$ cat src/rtl/seq_pkg.sv
// Shared types for the motion sequencer.
//   seq_state_e : controller state, value doubles as the LEDG debug encoding
//   instr_t     : one queued instruction word as stored in the FIFO
//   DIR_*       : direction field codes
package seq_pkg;

    typedef enum logic [2:0] {
        ST_IDLE  = 3'd0,
        ST_FETCH = 3'd1,
        ST_LOAD  = 3'd2,
        ST_RUN   = 3'd3,
        ST_PAUSE = 3'd4,
        ST_CLEAR = 3'd5
    } seq_state_e;

    typedef struct packed {
        logic [2:0] torque;
        logic [1:0] dir;
    } instr_t;

    localparam logic [1:0] DIR_FWD   = 2'd0;
    localparam logic [1:0] DIR_REV   = 2'd1;
    localparam logic [1:0] DIR_LEFT  = 2'd2;
    localparam logic [1:0] DIR_RIGHT = 2'd3;

endpackage

$ cat src/rtl/step_timer.sv
// Loadable dwell down-counter.
//   clk, rst_n : clock, synchronous active-low reset
//   load       : reload with TICKS_PER_STEP-1 (wins over en)
//   en         : count down by one; counter is frozen while low
//   zero       : counter currently at zero
module step_timer #(
    parameter int TICKS_PER_STEP = 50_000_000
) (
    input  logic clk,
    input  logic rst_n,
    input  logic load,
    input  logic en,
    output logic zero
);

    localparam int W = $clog2(TICKS_PER_STEP);
    localparam logic [W-1:0] LOAD_VAL = W'(TICKS_PER_STEP - 1);

    logic [W-1:0] count_q;
    logic [W-1:0] count_d;

    always_comb begin
        count_d = count_q;
        if (load) begin
            count_d = LOAD_VAL;
        end else if (en && (count_q != '0)) begin
            count_d = count_q - 1'b1;
        end
    end

    always_ff @(posedge clk) begin
        if (!rst_n) begin
            count_q <= '0;
        end else begin
            count_q <= count_d;
        end
    end

    assign zero = (count_q == '0);

endmodule

$ cat src/rtl/motion_sequencer.sv
// Instruction-queue robot controller: turns debounced key pulses into FIFO
// strobes and plays queued 5-bit instructions out as motor commands, each
// held for TICKS_PER_STEP cycles, with pause/resume and abort.
//
// Ports:
//   clk, rst_n          clock, synchronous active-low reset
//   save/execute/clear/delete_pulse  one-cycle key requests
//   fifo_empty/full     FIFO status
//   fifo_dout[4:0]      FIFO read data ({torque, dir}), valid cycle after fifo_re
//   fifo_we/re/del/rst  FIFO strobes, one cycle each
//   cmd_valid/dir/torque  active motor command
//   done                end of queue execution pulse
//   err                 rejected save (full) / execute (empty) pulse
//   step_count          instructions started this run, saturating
//   state_dbg           state encoding for the lamps
//
// state | meaning
// IDLE  | accept save/delete/execute/clear
// FETCH | fifo_re high, instruction word arrives next cycle
// LOAD  | latch instruction, start dwell timer
// RUN   | hold command while the dwell timer runs
// PAUSE | command withdrawn, dwell timer frozen
// CLEAR | fifo_rst high, command cleared
module motion_sequencer
    import seq_pkg::*;
#(
    parameter int TICKS_PER_STEP = 50_000_000,
    parameter int STEP_W         = 5
) (
    input  logic              clk,
    input  logic              rst_n,
    input  logic              save_pulse,
    input  logic              execute_pulse,
    input  logic              clear_pulse,
    input  logic              delete_pulse,
    input  logic              fifo_empty,
    input  logic              fifo_full,
    input  logic [4:0]        fifo_dout,
    output logic              fifo_we,
    output logic              fifo_re,
    output logic              fifo_del,
    output logic              fifo_rst,
    output logic              cmd_valid,
    output logic [1:0]        cmd_dir,
    output logic [2:0]        cmd_torque,
    output logic              done,
    output logic              err,
    output logic [STEP_W-1:0] step_count,
    output logic [2:0]        state_dbg
);

    seq_state_e        state_q,      state_d;
    logic              fifo_we_q,    fifo_we_d;
    logic              fifo_re_q,    fifo_re_d;
    logic              fifo_del_q,   fifo_del_d;
    logic              fifo_rst_q,   fifo_rst_d;
    logic              cmd_valid_q,  cmd_valid_d;
    logic [1:0]        cmd_dir_q,    cmd_dir_d;
    logic [2:0]        cmd_torque_q, cmd_torque_d;
    logic              done_q,       done_d;
    logic              err_q,        err_d;
    logic [STEP_W-1:0] step_count_q, step_count_d;

    instr_t load_instr;
    logic   tmr_load;
    logic   tmr_en;
    logic   tmr_zero;

    assign load_instr = fifo_dout;

    // The timer only counts on cycles that stay in RUN, so the cycle in
    // which a pause is requested does not consume dwell time.
    assign tmr_load = (state_q == ST_LOAD);
    assign tmr_en   = (state_q == ST_RUN) && (state_d == ST_RUN);

    step_timer #(
        .TICKS_PER_STEP(TICKS_PER_STEP)
    ) u_step_timer (
        .clk  (clk),
        .rst_n(rst_n),
        .load (tmr_load),
        .en   (tmr_en),
        .zero (tmr_zero)
    );

    always_comb begin
        state_d      = state_q;
        fifo_we_d    = 1'b0;
        fifo_re_d    = 1'b0;
        fifo_del_d   = 1'b0;
        fifo_rst_d   = 1'b0;
        done_d       = 1'b0;
        err_d        = 1'b0;
        cmd_valid_d  = cmd_valid_q;
        cmd_dir_d    = cmd_dir_q;
        cmd_torque_d = cmd_torque_q;
        step_count_d = step_count_q;

        if (clear_pulse && (state_q != ST_CLEAR)) begin
            // Abort has top priority in every active state.
            state_d      = ST_CLEAR;
            fifo_rst_d   = 1'b1;
            cmd_valid_d  = 1'b0;
            cmd_dir_d    = DIR_FWD;
            cmd_torque_d = '0;
            step_count_d = '0;
        end else begin
            case (state_q)
                ST_IDLE: begin
                    if (execute_pulse) begin
                        if (fifo_empty) begin
                            err_d = 1'b1;
                        end else begin
                            step_count_d = '0;
                            fifo_re_d    = 1'b1;
                            state_d      = ST_FETCH;
                        end
                    end else if (save_pulse) begin
                        if (fifo_full) begin
                            err_d = 1'b1;
                        end else begin
                            fifo_we_d = 1'b1;
                        end
                    end else if (delete_pulse) begin
                        fifo_del_d = 1'b1;
                    end
                end
                ST_FETCH: begin
                    state_d = ST_LOAD;
                end
                ST_LOAD: begin
                    cmd_torque_d = load_instr.torque;
                    cmd_dir_d    = load_instr.dir;
                    cmd_valid_d  = 1'b1;
                    if (step_count_q != '1) begin
                        step_count_d = step_count_q + 1'b1;
                    end
                    state_d = ST_RUN;
                end
                ST_RUN: begin
                    if (execute_pulse) begin
                        cmd_valid_d = 1'b0;
                        state_d     = ST_PAUSE;
                    end else if (tmr_zero) begin
                        if (fifo_empty) begin
                            cmd_valid_d = 1'b0;
                            done_d      = 1'b1;
                            state_d     = ST_IDLE;
                        end else begin
                            // Command fields hold through FETCH/LOAD so the
                            // displays never blank between instructions.
                            fifo_re_d = 1'b1;
                            state_d   = ST_FETCH;
                        end
                    end
                end
                ST_PAUSE: begin
                    if (execute_pulse) begin
                        cmd_valid_d = 1'b1;
                        state_d     = ST_RUN;
                    end
                end
                ST_CLEAR: begin
                    state_d = ST_IDLE;
                end
                default: begin
                    state_d = ST_IDLE;
                end
            endcase
        end
    end

    always_ff @(posedge clk) begin
        if (!rst_n) begin
            state_q      <= ST_IDLE;
            fifo_we_q    <= 1'b0;
            fifo_re_q    <= 1'b0;
            fifo_del_q   <= 1'b0;
            fifo_rst_q   <= 1'b0;
            cmd_valid_q  <= 1'b0;
            cmd_dir_q    <= DIR_FWD;
            cmd_torque_q <= '0;
            done_q       <= 1'b0;
            err_q        <= 1'b0;
            step_count_q <= '0;
        end else begin
            state_q      <= state_d;
            fifo_we_q    <= fifo_we_d;
            fifo_re_q    <= fifo_re_d;
            fifo_del_q   <= fifo_del_d;
            fifo_rst_q   <= fifo_rst_d;
            cmd_valid_q  <= cmd_valid_d;
            cmd_dir_q    <= cmd_dir_d;
            cmd_torque_q <= cmd_torque_d;
            done_q       <= done_d;
            err_q        <= err_d;
            step_count_q <= step_count_d;
        end
    end

    assign fifo_we    = fifo_we_q;
    assign fifo_re    = fifo_re_q;
    assign fifo_del   = fifo_del_q;
    assign fifo_rst   = fifo_rst_q;
    assign cmd_valid  = cmd_valid_q;
    assign cmd_dir    = cmd_dir_q;
    assign cmd_torque = cmd_torque_q;
    assign done       = done_q;
    assign err        = err_q;
    assign step_count = step_count_q;
    assign state_dbg  = state_q;

endmodule

$ cat config.mk
export PLATFORM = ihp-sg13g2
export DESIGN_NAME = motion_sequencer
export DESIGN_NICKNAME = d
export VERILOG_FILES = /design/src/rtl/seq_pkg.sv /design/src/rtl/step_timer.sv /design/src/rtl/motion_sequencer.sv
export SDC_FILE = /design/constraint.sdc
export NUM_CORES = 1
export LEC_CHECK = 0
export BUFFER_PORTS_ARGS = -buffer_cell sg13g2_buf_4
export CAP_MARGIN = 20
export CORE_UTILIZATION = 40
export CTS_CLUSTER_SIZE = 4
export DETAILED_ROUTE_END_ITERATION = 6
export GPL_ROUTABILITY_DRIVEN = 1
export SLEW_MARGIN = 20
export SYNTH_ARGS = -nofsm -noshare
export SYNTH_HDL_FRONTEND = slang
export SYNTH_HIERARCHICAL = 1
export SYNTH_SLANG_ARGS = --single-unit
$ cat constraint.sdc
create_clock -name clk -period 4.5 [get_ports clk]
set_input_delay 0.9 -clock clk [delete_from_list [all_inputs] [get_ports clk]]
set_output_delay 0.9 -clock clk [all_outputs]
set_load 0.02 [all_outputs]
==> reports/results.txt, run 1 <==
Status -> finished clean
Storage element area -> 0.002253 mm2
Clk buf depth -> 2
PwrDens -> 153.0 mW/mm2
Hold_ws -> 0.3048 ns
CTS Hold Buffers Added -> 0
Buffers plus inverters on the worst setup path -> 1
Tot Pwr -> 851.2 uW
CTS clk-pin slew, worst paths -> 0.05 ns
WS Path Type -> input pin to register
Synth cell count leaders -> dfrbpq_1 (46), a21oi_1 (33), nand2_1 (24), nor2_1 (24), o21ai_1 (20)
Critical path fanouts, max -> 8
Row cnt -> 28
Port buffer count -> 32
Final Hold Fails -> 0
Post-Synthesis Cells -> 298
Worst EP required -> 4.59 ns
Vias -> 2303
Crit path time final -> 2.463 ns
Dpl ws -> 1.795 ns
Worst ir drop on vdd -> 2.031 mV
Layout area overhead -> 18.84%
HPWL Detailed -> 5.979 mm
Vias in the first global route -> 2273
Synthesized cell area -> 0.004681 mm2
Combinational share of power -> 12.7%
Nets -> 400
Largest cells by area after synthesis -> dfrbpq_1 (48%), a21oi_1 (6.4%), o21ai_1 (3.9%)
Post-route ant nets -> 0
Reg2reg path depth -> 9
Slew Limit Fails -> 0
CP cell instances -> buf_4 -> nor2b_1 -> nand2_1 -> nor3_1 -> nand4_1 -> nor3_1 -> a21oi_1 -> nor3_1
Footprint of the multi-input gates -> 0.002170 mm2
Pint -> 684.0 uW
Syn_area_per_cell -> 15.71 um2
First-pass GRT wire length -> 13.28 mm
TritonRoute pass-1 iters -> 4
CTS tree -> built
Relative slew slack -> 82.06%
Gr usage total -> 5.690%
Die Y -> 143.2 um
Via density -> 5.951
Die width -> 143.2 um
Ratio of cells with drive above 1 in the final layout -> 12.92%
Root Driver -> buf_4
F_max -> 406.1 MHz
Critical Path Slowest Stage Cell -> nand4_1
Cells on Worst Hold Path -> 2
Flops & latches, synth -> 46
Setup TNS -> 0 ns
Ys flop type -> dfrbpq_1
CTS Sinks -> 46
Overflow after GRT -> 0
Measured slew at the worst slew-check pin -> 0.4498 ns
Setup WS post-layout -> 2.037 ns
Worst setup SP type -> input pin
Worst min path class -> register to register
CP delay by family, top -> simple AND/OR/NAND/NOR gates
Tap cells -> 0
Yosys top cell area share -> 48.14%
Drc violations -> 0
Max Cap Viol -> 0
Number of buffers created by CTS -> 9
Final Skew -> 0.009601 ns
Largest net degree at the start of global routing -> 9
Switch Pwr -> 166.8 uW
Post-synth top area cell -> dfrbpq_1
Crit path capture type -> register
Number of antenna violations at the first check in global routing -> 0
Arrival @ worst endpoint -> 2.55 ns
Final setup vio count -> 0
Clock Power Share -> 19.4%
Period utilization -> 54.72%
Worst path most repeated cell -> nor3_1
Initial Utilization -> 41.14%
P_leak -> 385.4 nW
Resized Gates After CTS -> 0
Sw Ratio -> 19.59%
CP max stage delay -> 0.50 ns
RSZ-0062 raised after global routing -> false
H-tree depth -> 3
Routability cong. -> 0.4468
Clock Latency Late Sink -> 0.23 ns
Seq pwr share -> 67.9%
Post-CTS Setup Inserts -> 0
Num ports -> 33
Die Footprint -> 0.02050 mm2
Fill cells -> 682
Yosys warns -> 4
Core Area -> 0.01138 mm2
Stages on worst setup path -> 8
# diodes -> 0
DRT iter0 DRCs -> 189
Routed wire per std cell -> 20.46 um
Drt total wl -> 7.917 mm
Synth cell types -> 38
Seq/Total Area, Yosys -> 48.14%
Max-fanout violation count -> 0
Count leader, synth -> dfrbpq_1
-- flip-flops by register name (all words and copies together), names as in the netlist, 2 cells and up --
register,count
cmd_torque,3
state_dbg,3
u_step_timer/count_q,26
step_count,5
cmd_dir,2
-- stage by stage --
stage          instance area, um2  instances  util (%)
2_1_floorplan                5000        342         -
3_3_place_gp                 5421        376     47.64
3_5_place_dp                 5421        376     47.64
4_1_cts                      5563        387     48.88
5_1_grt                      5563        387     48.88
6_report                     5563        387     48.88
-- cells in the final DEF, fill, tap and decap left out, types with 7 or more instances in the layout --
| cell | n |
|---|---|
| nand3_1 | 10 |
| buf_4 | 41 |
| and2_1 | 7 |
| a21oi_1 | 33 |
| nor3_1 | 17 |
| nand2_1 | 24 |
| nor2_1 | 24 |
| nor4_1 | 11 |
| dfrbpq_1 | 46 |
| o21ai_1 | 20 |
| nand2b_1 | 7 |
| tiehi | 46 |
| inv_1 | 18 |
| buf_1 | 13 |
| or2_1 | 11 |
| and4_1 | 10 |
-- per-layer routing --
metal	share of wire [%]	GRT usage, %	wire (um)	vias up
Metal1	-	-	-	1225
Metal2	51	13.81	4044	1031
Metal3	47	9.425	3682	47
Metal4	2.4	0	189	0
Metal5	0	0	0	-
-- layout make-up --
cell class / instances / area share [%]
inverters: 18 / 1.892
clock buffers: 9 / 2.348
clock inverters: 2 / 0.1957
flip-flops and latches: 46 / 40.51
repair buffers: 45 / 10.05
tie cells: 46 / 6.001
multi-input cells: 221 / 39.01
-- logic make-up (layout without fill, tap and decap cells) --
family	Yosys count	count (layout)	synth area share, %
AND/OR/NAND/NOR	152	152	31.47
other	2	46	0.3101
multiplexers	1	1	0.3876
XOR/XNOR	6	6	1.861
AO/OA/AOI/OAI	62	62	12.63
flip-flops	46	46	48.14
buffers and inverters	29	74	5.194
-- power groups by stage --
stage | Sequential (mW) | Clock, mW | Combinational, mW
6_report | 0.578 | 0.165 | 0.108
5_1_grt | 0.578 | 0.190 | 0.123
3_3_place_gp | 0.585 | 0 | 0.105
3_5_place_dp | 0.585 | 0 | 0.106
2_1_floorplan | 0.585 | 0 | 0.0751
4_1_cts | 0.577 | 0.175 | 0.107
-- final timing paths --
check                                             start                        to  slack [ns]
worst max-delay path                      execute_pulse  u_step_timer/count_q[13]        2.04
worst min-delay path                      cmd_torque[0]             cmd_torque[0]        0.30
worst max register to register  u_step_timer/count_q[0]  u_step_timer/count_q[13]        2.30
worst min register to register            cmd_torque[0]             cmd_torque[0]        0.30
-- worst min-delay path, cell delays in order (launching register included) --
cell and delay, ns:
dfrbpq_1 0.18, nand2_1 0.03, a21oi_1 0.05
Note: power is estimated with default switching activity, not from simulation.
==> run 2, diff against run 1 <==
--- a/config.mk
+++ b/config.mk
@@ -5,6 +5,7 @@
 export SDC_FILE = /design/constraint.sdc
 export NUM_CORES = 1
 export LEC_CHECK = 0
+export ABC_AREA = 1
 export BUFFER_PORTS_ARGS = -buffer_cell sg13g2_buf_4
 export CAP_MARGIN = 20
 export CORE_UTILIZATION = 40
==> constraint.sdc (replaced) <==
create_clock -name clk -period 2.6 [get_ports clk]
set_input_delay 0.52 -clock clk [delete_from_list [all_inputs] [get_ports clk]]
set_output_delay 0.52 -clock clk [all_outputs]
set_load 0.02 [all_outputs]
==> run 2 against run 1 <==
Sequential share of layout area decreased by 1.6 points. Clock skew fell by 0.0020 ns. Worst hold slack got worse by 0.0065 ns. Critical path depth is 7 higher. Global-route usage is 0.17 points lower. Via count is 2.8% higher. Sequential cell count did not move. Register-to-register slack worse by 1.9 ns. Synthesized cell count increased by 18%. Highest routed layer unchanged.
==> reports/results.txt, run 2 <==
Synth cell count leaders -> nand2_1 (80), dfrbpq_1 (46), nand3_1 (35) (was dfrbpq_1 (46), a21oi_1 (33), nand2_1 (24), nor2_1 (24), o21ai_1 (20))
Largest net degree at the start of global routing -> 9 (unchanged)
Number of buffers created by CTS -> 9 (unchanged)
RSZ-0062 raised after global routing -> false (unchanged)
PwrDens -> 263.3 mW/mm2 (was 153.0 mW/mm2)
Crit path capture type -> register (unchanged)
TritonRoute pass-1 iters -> 4 (unchanged)
Complex-gate fraction of the synthesized area -> 8.110% (was 12.63%)
Layout area overhead -> 18.75% (was 18.84%)
Storage element area -> 0.002253 mm2 (unchanged)
First-pass GRT wire length -> 13.61 mm (was 13.28 mm)
Flops & latches, synth -> 46 (unchanged)
Core Util, Final -> 49.78% (was 48.88%)
CP delay by family, top -> simple AND/OR/NAND/NOR gates (unchanged)
Post-CTS Setup Inserts -> 0 (unchanged)
CTS clk-pin slew, worst paths -> 0.05 ns (about the same)
Yosys warns -> 4 (unchanged)
Syn_area_per_cell -> 13.82 um2 (was 15.71 um2)
Fill cells -> 705 (was 682)
Vias -> 2368 (was 2303)
Count leader, synth -> nand2_1 (was dfrbpq_1)
Simple-gate area share of the yosys netlist -> 36.64% (was 31.47%)
CTS Hold Buffers Added -> 0 (unchanged)
Max-fanout violation count -> 0 (unchanged)
Measured slew at the worst slew-check pin -> 0.3111 ns (was 0.4498 ns)
Period utilization -> 85.69%
Routed wire per std cell -> 18.25 um (was 20.46 um)
CTS tree -> built (unchanged)
WS Path Type -> register to register (was input pin to register)
Resized Gates After CTS -> 0 (unchanged)
Final Hold Fails -> 0 (unchanged)
Critical Path Slowest Stage Cell -> nand3_1 (was nand4_1)
Worst ir drop on vdd -> 2.721 mV (was 2.031 mV)
Synthesized cell area -> 0.004877 mm2 (was 0.004681 mm2)
Setup TNS -> 0 ns (unchanged)
Number of antenna violations at the first check in global routing -> 0 (unchanged)
P_leak -> 387.5 nW (was 385.4 nW)
Max reg flops -> 26 (unchanged)
Max Cap Viol -> 0 (unchanged)
DRT iter0 DRCs -> 145 (was 189)
Core Area -> 0.01163 mm2 (was 0.01138 mm2)
Final Skew -> 0.007628 ns (was 0.009601 ns)
Gr usage total -> 5.523% (was 5.690%)
Setup WS post-layout -> 0.3720 ns (was 2.037 ns)
Die Footprint -> 0.02115 mm2 (was 0.02050 mm2)
Die width -> 145.4 um (was 143.2 um)
Largest family of logic cells by synthesized area -> simple AND/OR/NAND/NOR gates (unchanged)
Initial Utilization -> 41.92% (was 41.14%)
Port buffer count -> 32 (unchanged)
Ys flop type -> dfrbpq_1 (unchanged)
CP max stage delay -> 0.23 ns (was 0.50 ns)
# diodes -> 0 (unchanged)
Final setup vio count -> 0 (unchanged)
Row cnt -> 28 (unchanged)
Tap cells -> 0 (unchanged)
Root Driver -> buf_4 (unchanged)
CP cell instances -> nor2_2 -> nand2_2 -> nor3_2 -> nand3_1 -> nor2b_2 -> nand3_1 -> inv_1 -> nor3_1 -> nor4_1 -> nor2_1 -> nand2_2 -> buf_1 -> inv_1 -> o21ai_1 -> a21oi_1 (was buf_4 -> nor2b_1 -> nand2_1 -> nor3_1 -> nand4_1 -> nor3_1 -> a21oi_1 -> nor3_1)
Routability cong. -> 0.4847 (was 0.4468)
Yosys top cell area share -> 46.21% (was 48.14%)
Hold_ws -> 0.2983 ns (was 0.3048 ns)
Reg with most FFs -> u_step_timer/count_q (unchanged)
Post-synth top area cell -> dfrbpq_1 (unchanged)
Footprint of the multi-input gates -> 0.002328 mm2 (was 0.002170 mm2)
Ratio of cells with drive above 1 in the final layout -> 13.32% (was 12.92%)
Buffers plus inverters on the worst setup path -> 3 (was 1)
Mux share of post-synthesis cell area -> 0% (was 0.3876%)
Via density -> 5.345 (was 5.951)
Post-Synthesis Cells -> 353 (was 298)
Slew Limit Fails -> 0 (unchanged)
Post-route ant nets -> 0 (unchanged)
F_max -> 448.8 MHz
Dpl ws -> 0.4052 ns (was 1.795 ns)
Clk buf depth -> 2 (unchanged)
Worst EP required -> 2.71 ns (was 4.59 ns)
Worst setup SP type -> register (was input pin)
HPWL Detailed -> 6.411 mm (was 5.979 mm)
Num ports -> 33 (unchanged)
Worst min path class -> register to register (unchanged)
H-tree depth -> 3 (unchanged)
XOR/XNOR share of the synthesized area -> 2.976% (was 1.861%)
Largest cells by area after synthesis -> dfrbpq_1 (46%), nand2_1 (12%), nand3_1 (6.5%) (was dfrbpq_1 (48%), a21oi_1 (6.4%), o21ai_1 (3.9%))
Critical path fanouts, max -> 8 (unchanged)
Relative slew slack -> 87.59% (was 82.06%)
Overflow after GRT -> 0 (unchanged)
Tot Pwr -> 1.525 mW (was 851.2 uW)
Vias in the first global route -> 2429 (was 2273)
Most frequent cells in the layout -> nand2_1 (80), dfrbpq_1 (46), tiehi (46) (was dfrbpq_1 (46), tiehi (46), buf_4 (41))
CTS Sinks -> 46 (unchanged)
Most common cell after layout, fill and taps aside -> nand2_1
Crit path time final -> 2.228 ns
Clock Latency Late Sink -> 0.23 ns (about the same)
Drc violations -> 0 (unchanged)
Die Y -> 145.4 um (was 143.2 um)
Arrival @ worst endpoint -> 2.34 ns (was 2.55 ns)
Drt total wl -> 8.084 mm (was 7.917 mm)
Status -> finished clean (unchanged)
Nets -> 456 (was 400)
Synth cell types -> 29 (was 38)
Seq/Total Area, Yosys -> 46.21% (was 48.14%)
run 2: where the power goes:
part / internal [mW] / switching, mW / total, mW
logic: 0.0967 / 0.151 / 0.247
clock network: 0.130 / 0.152 / 0.282
registers: 0.982 / 0.0140 / 0.996
total: 1.21 / 0.317 / 1.52
run 2: worst paths after layout:
path / start / to / slack (ns) / cells past startpoint
worst max-delay path: u_step_timer/count_q[0] / u_step_timer/count_q[8] / 0.37 / 15
worst min-delay path: cmd_valid / cmd_valid / 0.30 / 2
worst max register to register: u_step_timer/count_q[0] / u_step_timer/count_q[8] / 0.37 / 15
worst min register to register: cmd_valid / cmd_valid / 0.30 / 2
run 2: cells by family after synthesis:
family	Yosys count
simple gates	212
flops	46
compound gates	43
buf+inv	40
xor+xnor	10
other cells	2
run 2: through the flow:
step,cells,area [um2]
3_5_place_dp,432,5650
3_3_place_gp,432,5650
5_1_grt,443,5792
6_report,443,5792
4_1_cts,443,5792
2_1_floorplan,397,5196
run 2: per-layer routing:
| metal | vias up | GRT usage (%) | routed length, um |
|---|---|---|---|
| Metal1 | 1311 | - | - |
| Metal4 | 0 | 0.04360 | 177 |
| Metal2 | 1020 | 13.80 | 4321 |
| Metal3 | 37 | 8.855 | 3585 |
| Metal5 | - | 0 | 0 |
run 2: worst min-delay path: stages, from the launching register on:
cell,delay (ns)
dfrbpq_1,0.19
a21oi_1,0.05
nor2_1,0.04
run 2: area by class of cell:
type / count / share of cell area [%]
tie: 46 / 5.764
clock inverter: 2 / 0.1880
timing repair buffer: 46 / 9.774
multi-input combinational: 265 / 40.19
inverter: 29 / 2.914
sequential: 46 / 38.91
clock buffer: 9 / 2.256
==> run 3, diff against run 2 <==
--- a/config.mk
+++ b/config.mk
@@ -6,7 +6,7 @@
 export NUM_CORES = 1
 export LEC_CHECK = 0
 export ABC_AREA = 1
-export BUFFER_PORTS_ARGS = -buffer_cell sg13g2_buf_4
+export BUFFER_PORTS_ARGS = -buffer_cell sg13g2_buf_2
 export CAP_MARGIN = 20
 export CORE_UTILIZATION = 40
 export CTS_CLUSTER_SIZE = 4
==> run 3 against run 2 <==
Die area unchanged. Sequential share of layout area rose by 1.1 points. Critical endpoint unchanged. Register-to-register slack lost 0.10 ns. Combinational power is essentially flat. Clock skew decreased by 0.0013 ns. Critical path depth rose by 1. Utilization is 1.3 points lower. Maximum frequency down 4.3%. Design area shrank 2.7%. Worst hold slack lost 0.0079 ns.
==> reports/results.txt, run 3 (synthesized netlist as in run 2, its figures left out) <==
Relative slew slack -> 90.59% (was 87.59%)
Crit path time final -> 2.329 ns (was 2.228 ns)
Vias -> 2373 (was 2368)
Drt total wl -> 8.112 mm (was 8.084 mm)
# diodes -> 0 (unchanged)
Crit path capture type -> register (unchanged)
H-tree depth -> 3 (unchanged)
Post-route ant nets -> 0 (unchanged)
Status -> finished clean (unchanged)
Reg-to-reg startpoint -> u_step_timer/count_q[0] (unchanged)
CTS clk-pin slew, worst paths -> 0.05 ns (about the same)
Worst ir drop on vdd -> 2.690 mV (was 2.721 mV)
First-pass GRT wire length -> 13.08 mm (was 13.61 mm)
CP cell instances -> nor2_2 -> nand2_2 -> nor3_2 -> nand3_1 -> nor2b_2 -> nand3_1 -> inv_1 -> nor3_1 -> nor4_1 -> nor2_2 -> nand2_2 -> buf_1 -> buf_1 -> inv_1 -> o21ai_1 -> a21oi_1 (was nor2_2 -> nand2_2 -> nor3_2 -> nand3_1 -> nor2b_2 -> nand3_1 -> inv_1 -> nor3_1 -> nor4_1 -> nor2_1 -> nand2_2 -> buf_1 -> inv_1 -> o21ai_1 -> a21oi_1)
Worst min path class -> register to register (unchanged)
Max reg flops -> 26 (unchanged)
Row cnt -> 28 (unchanged)
Tap cells -> 0 (unchanged)
Overflow after GRT -> 0 (unchanged)
Critical Path Slowest Stage Cell -> nand3_1 (unchanged)
Clock Latency Late Sink -> 0.23 ns (about the same)
HPWL Detailed -> 6.370 mm (was 6.411 mm)
Ratio of cells with drive above 1 in the final layout -> 13.48% (was 13.32%)
Initial Utilization -> 41.92% (unchanged)
Number of buffers created by CTS -> 9 (unchanged)
Die Footprint -> 0.02115 mm2 (unchanged)
Setup TNS -> 0 ns (unchanged)
Final Skew -> 0.006367 ns (was 0.007628 ns)
Critical path fanouts, max -> 8 (unchanged)
Max Cap Viol -> 0 (unchanged)
Most frequent cells in the layout -> nand2_1 (80), dfrbpq_1 (46), tiehi (46) (unchanged)
Reg with most FFs -> u_step_timer/count_q (unchanged)
Period utilization -> 89.58% (was 85.69%)
Gr usage total -> 5.387% (was 5.523%)
Reg-to-reg endpoint -> u_step_timer/count_q[8] (unchanged)
Via density -> 5.333 (was 5.345)
Worst setup SP type -> register (unchanged)
Port buffer count -> 32 (unchanged)
Worst EP required -> 2.71 ns (about the same)
Routability cong. -> 0.4818 (was 0.4847)
Largest net degree at the start of global routing -> 9 (unchanged)
WS Path Type -> register to register (unchanged)
Clk buf depth -> 2 (unchanged)
Fill cells -> 735 (was 705)
Slew Limit Fails -> 0 (unchanged)
Die Y -> 145.4 um (unchanged)
Layout area overhead -> 15.55% (was 18.75%)
Setup crit end -> u_step_timer/count_q[8] (unchanged)
Tot Pwr -> 1.522 mW (was 1.525 mW)
Root Driver -> buf_4 (unchanged)
R2R setup slack -> 0.27 ns (was 0.37 ns)
Reg2reg path depth -> 16 (was 15)
F_max -> 429.3 MHz (was 448.8 MHz)
Measured slew at the worst slew-check pin -> 0.2360 ns (was 0.3111 ns)
CP max stage delay -> 0.23 ns (about the same)
Number of antenna violations at the first check in global routing -> 0 (unchanged)
Num ports -> 33 (unchanged)
CTS Sinks -> 46 (unchanged)
CTS tree -> built (unchanged)
Most common cell after layout, fill and taps aside -> nand2_1 (unchanged)
Die width -> 145.4 um (unchanged)
Nets -> 458 (was 456)
Routed wire per std cell -> 18.23 um (was 18.25 um)
Drc violations -> 0 (unchanged)
Arrival @ worst endpoint -> 2.44 ns (was 2.34 ns)
Final setup vio count -> 0 (unchanged)
TritonRoute pass-1 iters -> 4 (unchanged)
Final Hold Fails -> 0 (unchanged)
P_leak -> 388.3 nW (was 387.5 nW)
Core Area -> 0.01163 mm2 (unchanged)
PwrDens -> 270.1 mW/mm2 (was 263.3 mW/mm2)
Vias in the first global route -> 2332 (was 2429)
Critical path launch point -> u_step_timer/count_q[0] (unchanged)
Max-fanout violation count -> 0 (unchanged)
DRT iter0 DRCs -> 108 (was 145)
Cells on Worst Hold Path -> 2 (unchanged)
-- run 3: what timing repair did --
action | 4_1_cts | 5_1_grt
hold buffers | 0 | 0
resized for setup | 0 | 1
setup endpoints to repair | 0 | 9
setup buffers | 0 | 2
-- run 3: through the flow --
| step | instance area (um2) | std cells | hold WS (ns) | utilization, % | setup WS, ns |
|---|---|---|---|---|---|
| 6_report | 5636 | 445 | 0.2904 | 48.44 | 0.2708 |
| 5_1_grt | 5636 | 445 | 0.3174 | 48.44 | -0.0008702 |
| 4_1_cts | 5617 | 443 | 0.2943 | 48.28 | 0.2615 |
| 3_5_place_dp | 5476 | 432 | 0.2816 | 47.07 | 0.2646 |
| 3_3_place_gp | 5476 | 432 | 0.2779 | 47.07 | 0.4171 |
| 2_1_floorplan | 5196 | 397 | 0.2779 | - | 0.6854 |
-- run 3: per-layer routing --
layer   vias to the layer above  track usage, %  routed length [um]
Metal3                       43           8.855                3685
Metal1                     1314               -                   -
Metal5                        -               0                   0
Metal2                     1016           13.21                4251
Metal4                        0               0                 176
-- run 3: power by group --
part,internal [mW],total (mW),switching (mW)
Clock,0.129,0.282,0.153
Sequential,0.982,0.995,0.0136
Combinational,0.0929,0.245,0.152
Total,1.20,1.52,0.318
-- run 3: critical path: cells and delay by family (launching register included) --
family          cells  cell delay, ns
compound gates      2            0.15
buf+inv             4            0.47
flops               1            0.22
simple gates       10            1.37
-- run 3: how the worst min path moves through the flow --
| stage | startpoint | endpoint | slack, ns |
|---|---|---|---|
| 6_report | cmd_valid | cmd_valid | 0.29 |
| 3_5_place_dp | cmd_valid | cmd_valid | 0.28 |
| 2_1_floorplan | u_step_timer/count_q[25] | u_step_timer/count_q[25] | 0.28 |
| 5_1_grt | cmd_valid | cmd_valid | 0.32 |
| 3_3_place_gp | cmd_valid | cmd_valid | 0.28 |
| 4_1_cts | cmd_valid | cmd_valid | 0.29 |
-- run 3: final cells by class --
class | count | area [um2] | share of cell area (%)
inverter | 29 | 168.7 | 2.994
multi-input combinational | 265 | 2332 | 41.37
tie | 46 | 333.8 | 5.924
sequential | 46 | 2253 | 39.99
timing repair buffer | 48 | 406.4 | 7.212
clock inverter | 2 | 10.89 | 0.1932
clock buffer | 9 | 130.6 | 2.318
